<file path="config.mk">
export PLATFORM = ihp-sg13g2
export DESIGN_NAME = down_counter
export DESIGN_NICKNAME = d
export VERILOG_FILES = /design/src/rtl/down_counter.sv
export SDC_FILE = /design/constraint.sdc
export NUM_CORES = 1
export LEC_CHECK = 0
export BUFFER_PORTS_ARGS = -buffer_cell sg13g2_buf_1
export CELL_PAD_IN_SITES_DETAIL_PLACEMENT = 0
export CELL_PAD_IN_SITES_GLOBAL_PLACEMENT = 1
export CORE_MARGIN = 30
export CORE_UTILIZATION = 45
export CTS_CLUSTER_SIZE = 8
export DETAILED_ROUTE_END_ITERATION = 8
export PLACE_DENSITY = 0.89
export SLEW_MARGIN = 20
export SYNTH_ARGS = -nofsm -noshare
export SYNTH_HDL_FRONTEND = slang
export SYNTH_SLANG_ARGS = --single-unit
</file>
<file path="constraint.sdc">
create_clock -name clk -period 3.1 [get_ports clk]
set_input_delay 0.31 -clock clk [delete_from_list [all_inputs] [get_ports clk]]
set_output_delay 0.31 -clock clk [all_outputs]
set_load 0.02 [all_outputs]
</file>
<file path="src/rtl/down_counter.sv">
// Loadable down-counter with a sticky underflow flag and periodic/one-shot modes.
// Sits beside the up-counter on the register bus and shares its enable/clear handshake style.
module down_counter #(
    parameter int WIDTH = 8
) (
    input  logic             clk,
    input  logic             res,
    input  logic             enable,
    input  logic             load,
    input  logic [WIDTH-1:0] load_value,
    input  logic             auto_reload,
    input  logic             clear_underflow,
    output logic [WIDTH-1:0] value,
    output logic             underflow,
    output logic             running,
    output logic             zero,
    output logic [1:0]       dbg_state
);

    localparam logic [1:0] S_IDLE    = 2'd0;
    localparam logic [1:0] S_RUN     = 2'd1;
    localparam logic [1:0] S_EXPIRED = 2'd2;

    logic [1:0]       state;
    logic [1:0]       state_nxt;
    logic [WIDTH-1:0] reload;
    logic [WIDTH-1:0] value_nxt;
    logic [WIDTH-1:0] reload_nxt;
    logic             underflow_nxt;
    logic             uf_event;

    // Strobes are single-cycle and sampled on the rising edge; there is no backpressure.
    // An underflow is a decrement requested at zero, so the count never wraps.
    assign uf_event = (state == S_RUN) && enable && (value == '0) && !load;

    always_comb begin
        state_nxt  = state;
        value_nxt  = value;
        reload_nxt = reload;
        if (load) begin
            value_nxt  = load_value;
            reload_nxt = load_value;
            state_nxt  = S_RUN;
        end else begin
            case (state)
                S_RUN: begin
                    if (enable) begin
                        if (value != '0) begin
                            value_nxt = value - 1'b1;
                        end else if (auto_reload) begin
                            value_nxt = reload;
                        end else begin
                            state_nxt = S_EXPIRED;
                        end
                    end
                end
                S_EXPIRED: value_nxt = '0;
                S_IDLE:    value_nxt = value;
                default:   state_nxt = S_IDLE;
            endcase
        end
    end

    // Setting beats clearing when both land in the same cycle.
    always_comb begin
        underflow_nxt = underflow;
        if (uf_event) begin
            underflow_nxt = 1'b1;
        end else if (clear_underflow) begin
            underflow_nxt = 1'b0;
        end
    end

    always_ff @(posedge clk or posedge res) begin
        if (res) begin
            state     <= S_IDLE;
            value     <= '0;
            reload    <= '0;
            underflow <= 1'b0;
        end else begin
            state     <= state_nxt;
            value     <= value_nxt;
            reload    <= reload_nxt;
            underflow <= underflow_nxt;
        end
    end

    assign running   = (state == S_RUN);
    assign zero      = (value == '0);
    assign dbg_state = state;

endmodule

</file>
== Word level (Yosys, flattened, before mapping) ==
Index checks and enable logic that the tools add are counted.
Word-level totals
  register bits after elaboration: 19
  input port bits: 14
  output and inout port bits: 13
  word-level logic and storage cells: 36
Operators by class
  $add $sub $neg: 1
  equal/unequal tests: 7
  muxes and demuxes: 12
  reductions and logical operators: 12
Operators with widths (count)
  8-bit 2-to-1 mux: 4
  8-bit case mux with 2 select lines: 1
  3-bit inequality test (second input constant): 3
  8-bit zero test: 1
  2-bit 2-to-1 mux: 4
  8-bit nonzero test: 1
  8-bit by 1-bit subtractor with 8-bit output (second input constant): 1
  4-bit by 3-bit inequality test with 1-bit output (second input constant): 1
  2-bit case mux with 2 select lines: 1
  4-bit AND reduction: 1
  1-bit logical AND: 3
  3-bit AND reduction: 1
  3-bit nonzero test: 1
  2-bit by 1-bit == test with 1-bit output (second input constant): 1
  2-bit == test (second input constant): 1
  2-bit zero test: 1
  1-bit 2-to-1 mux: 2
  2-bit by 1-bit inequality test with 1-bit output (second input constant): 1
  2-bit nonzero test: 1
  2-bit OR reduction: 1
  1-bit zero test: 1

== Depth between registers and ports, before layout ==
  depth after elaboration: 5
  gate-level depth with buffers: 5

== Worst setup path after synthesis ==
Ideal clock, no wire load.
  path type: flip-flop to flip-flop
  start point: register value[0]
  end point: register value[0]
  setup time: 118 ps
  arrival: 983 ps
  path slack: 1999 ps
  stages on the path, launching flop included: 6
  buffers on the path: 1
  period minus slack after synthesis: 1101 ps
  path through: dfrbpq_1 > or4_1 > buf_4 > nor3_2 > o21ai_1 > mux2_1
Between the ends
  cells in the longest elaborated chain, start to end: 5
RTL lines
  start, declared: RTL line 13  | output logic [WIDTH-1:0] value,
  start signal, assigned: RTL line 82  | value <= value_nxt;
  8-bit by 1-bit subtractor with 8-bit output or 8-bit nonzero test (tied branches): RTL line 49, 48
  8-bit 2-to-1 mux: RTL line 48  | if (value != '0) begin
  8-bit 2-to-1 mux: RTL line 47  | if (enable) begin
  8-bit case mux with 2 select lines: RTL line 45  | case (state)
  8-bit 2-to-1 mux: RTL line 40  | if (load) begin
Parallel ways exist; a longest one is shown, timed or not. The select of a mux whose other input is x is not followed.
A chain may end at the register's enable or synchronous reset.

== Worst setup path in the final report ==
  start point: register value[0]
  end point: output zero
Between the ends
  cells in the longest elaborated chain, start to end: 1
RTL lines
  8-bit zero test: RTL line 89  | assign zero = (value == '0);
  end, declared: RTL line 16  | output logic zero,
Every way passes these cells.

==> reports/metrics.csv <==
metric,value,unit
vias in the first global route,972,
synthesized area,0.00191,mm²
Mapped Nets,130,
Worst-Skew Late Latency,0.19,ns
IO Port Bufs,26,
Critical Path RT,2.79,ns
first-pass GRT wire length,6490,µm
switching power,122,µW
drt drc,0,
gp weighted congestion,0.512,
CTS Hold Buffers Added,0,
P_int,428,µW
Metal3 routed WL,1860,µm
Ys Warns,1,
max-fanout violation count,0,
DRT Wirelength,4150,µm
CP arrival,1.15,ns
count of final setup violators,0,
Slew headroom,84.5,%
Final nets,168,
die width,125,µm
CTS buffer count,5,
die extent in y,125,µm
Starting Density,45.8,%
Max Cap Viol,0,
RSZ-0062 raised after global routing,no,
drt initial violations,60,
Antenna Cells,0,
GR Overflow Total,0,
Post-Syn Instances,116,
Switching Share,22.2,%
crit-path max FO,8,
synthesized flop and latch total,19,
ranking of synthesized cells by area,"dfrbpq_1, o21ai_1, mux2_1",
Core Rows,17,
H-tree depth,2,
Post-DP Area,0.00212,mm²
initial antenna violation count,0,
Final Max Tran Viols,0,
Placement Setup Slack,1.84,ns
total setup buffers inserted after CTS,0,
detailed-route wire length per cell,27.1,µm
"Hold Violations, Final",0,
min-delay worst type,in -> reg,
via count,935,
Worst path most repeated cell,buf_1,
Power per Cell Area,254,mW/mm²
via/cell ratio,6.11,
Comb power frac,16.7,%
max incr delay on CP,0.25,ns
core region area,0.00416,mm²
CP Class,reg -> out,
Startpoint Class,register,
status,finished clean,
clock transition at the registers of the reported paths,0.06,ns
CTS Buffer Depth,2,
root buffer cell,buf_2,
Worst Clk Skew,0.00523,ns
minimum clock period,1.46,ns
LEAKAGE,0.132,µW
final worst-path cycle share,47.3,%
CTS tree,built,
Slowest cell on crit path,dfrbpq_1,
first-pass detailed-route iteration total,4,
Avg Inst Size Synth,16.4,µm²
overall power,551,µW
setup TNS,0,ns
I/O pin count,27,
leading area contributor after synthesis,dfrbpq_1,
largest net degree at the start of global routing,9,
# resized after CTS,0,
fin util,52.0,%
fillers,252,
post-route worst setup slack,1.64,ns
Routed Antenna Nets,0,
synth unique cells,28,
worst-path cell chain,or4_1 > buf_1 > nor2_1 > buf_1,
die area,0.0156,mm²
crit end category,primary output,
area grow syn2layout,13.7,%
post-synth top area share,48.9,%
share of post-route cells with drive strength above 1,7.19,%
"Design Area, Final",0.00217,mm²
Reg power frac,68.0,%
worst vdd rail ir drop,1.74,mV
clock group share of total power,15.4,%
Most used DFF post-synth,dfrbpq_1,
Least-Margin Pin Slew,0.389,ns
Clock Sinks,19,
"Seq/Total Area, Yosys",48.9,%
placed wire-length estimate,3360,µm
FMAX,683,MHz
routed length on Metal2,2190,µm
Metal4 WL post-DR,105,µm
gr usage total,3.77,%
n_taps,0,
==> synth_stat cells, types with 2 or more instances <==
master	n
a21oi_1	3
buf_1	2
inv_1	13
or3_2	2
a221oi_1	2
or4_1	3
o21ai_1	13
nor4_1	5
nand4_1	2
buf_4	2
nand3b_1	3
mux2_1	5
and2_1	3
nand3_1	4
nand2_1	7
a22oi_1	4
a21o_1	3
nor2_1	5
dfrbpq_1	19
nor2b_1	3
nor3_1	6
==> cell families after synthesis <==
| logic type | count (synthesis) | share of synthesized area, % |
|---|---|---|
| and+or+nand+nor | 48 | 25.4 |
| AOI/OAI and AO/OA | 26 | 14.2 |
| DFF | 19 | 48.9 |
| buffers and inverters | 17 | 6.00 |
| muxes | 5 | 4.76 |
| xor gates and xnor gates | 1 | 0.762 |
==> layout by cell type, fill, tap and decap left out, types with 3 or more instances in the layout <==
cell	synthesis	layout
a21oi_1	3	3
nand3b_1	3	3
a22oi_1	4	4
nand3_1	4	4
o21ai_1	13	13
nor4_1	5	5
buf_1	2	35
nand2_1	7	7
or4_1	3	3
nor2b_1	3	3
dfrbpq_1	19	19
mux2_1	5	5
a21o_1	3	3
nor2_1	5	5
and2_1	3	3
buf_2	0	5
nor3_1	6	6
inv_1	13	14
==> stage by stage <==
step | hold slack [ns] | std cells
floorplan | 0.267 | 116
global route | 0.285 | 153
finish | 0.286 | 153
global placement | 0.284 | 147
detailed placement | 0.280 | 147
CTS | 0.276 | 153
==> state kept, by name, indices dropped and copies added (netlist names) <==
signal / count
dbg_state: 2
reload: 8
underflow: 1
value: 8
==> worst max-delay path: cells and delay by family, from the launching register on <==
kind                   cells  cell delay, ns
buffers and inverters      2            0.31
AND/OR/NAND/NOR            2            0.40
flip-flops                 1            0.25
==> cell type report <==
cell class | instances | area (µm²) | share of cell area (%)
Multi-Input combinational cell | 80 | 860 | 39.7
Clock inverter | 1 | 5.44 | 0.251
Clock buffer | 5 | 45.4 | 2.09
Inverter | 13 | 70.8 | 3.27
Timing Repair Buffer | 35 | 254 | 11.7
Sequential cell | 19 | 931 | 43.0
==> power groups by stage <==
stage	clock [µW]	combinational [µW]	sequential, µW
6_report	84.7	91.7	374
5_1_grt	97.4	101	377
4_1_cts	89.1	92.8	374
3_5_place_dp	0	92.1	379
3_3_place_gp	0	91.5	378
2_1_floorplan	0	53.6	386
==> final timing paths <==
kind	from	endpoint	slack, ns	cells past startpoint
min	load	dbg_state[1]	0.29	2
max in group asynchronous	res	value[5]	2.40	3
min reg2reg	reload[4]	reload[4]	0.30	2
max reg2reg	value[5]	value[2]	1.86	5
min in group asynchronous	res	reload[0]	0.40	2
max	value[0]	zero	1.64	4
==> routing by layer <==
| layer | part of all wire [%] | GRT usage (%) | vias up |
|---|---|---|---|
| Metal1 | - | - | 503 |
| Metal2 | 53 | 9.57 | 408 |
| Metal3 | 45 | 5.94 | 24 |
| Metal4 | 2.5 | 0 | 0 |
| Metal5 | 0 | 0 | - |
Power figures use the tool's default switching activity.
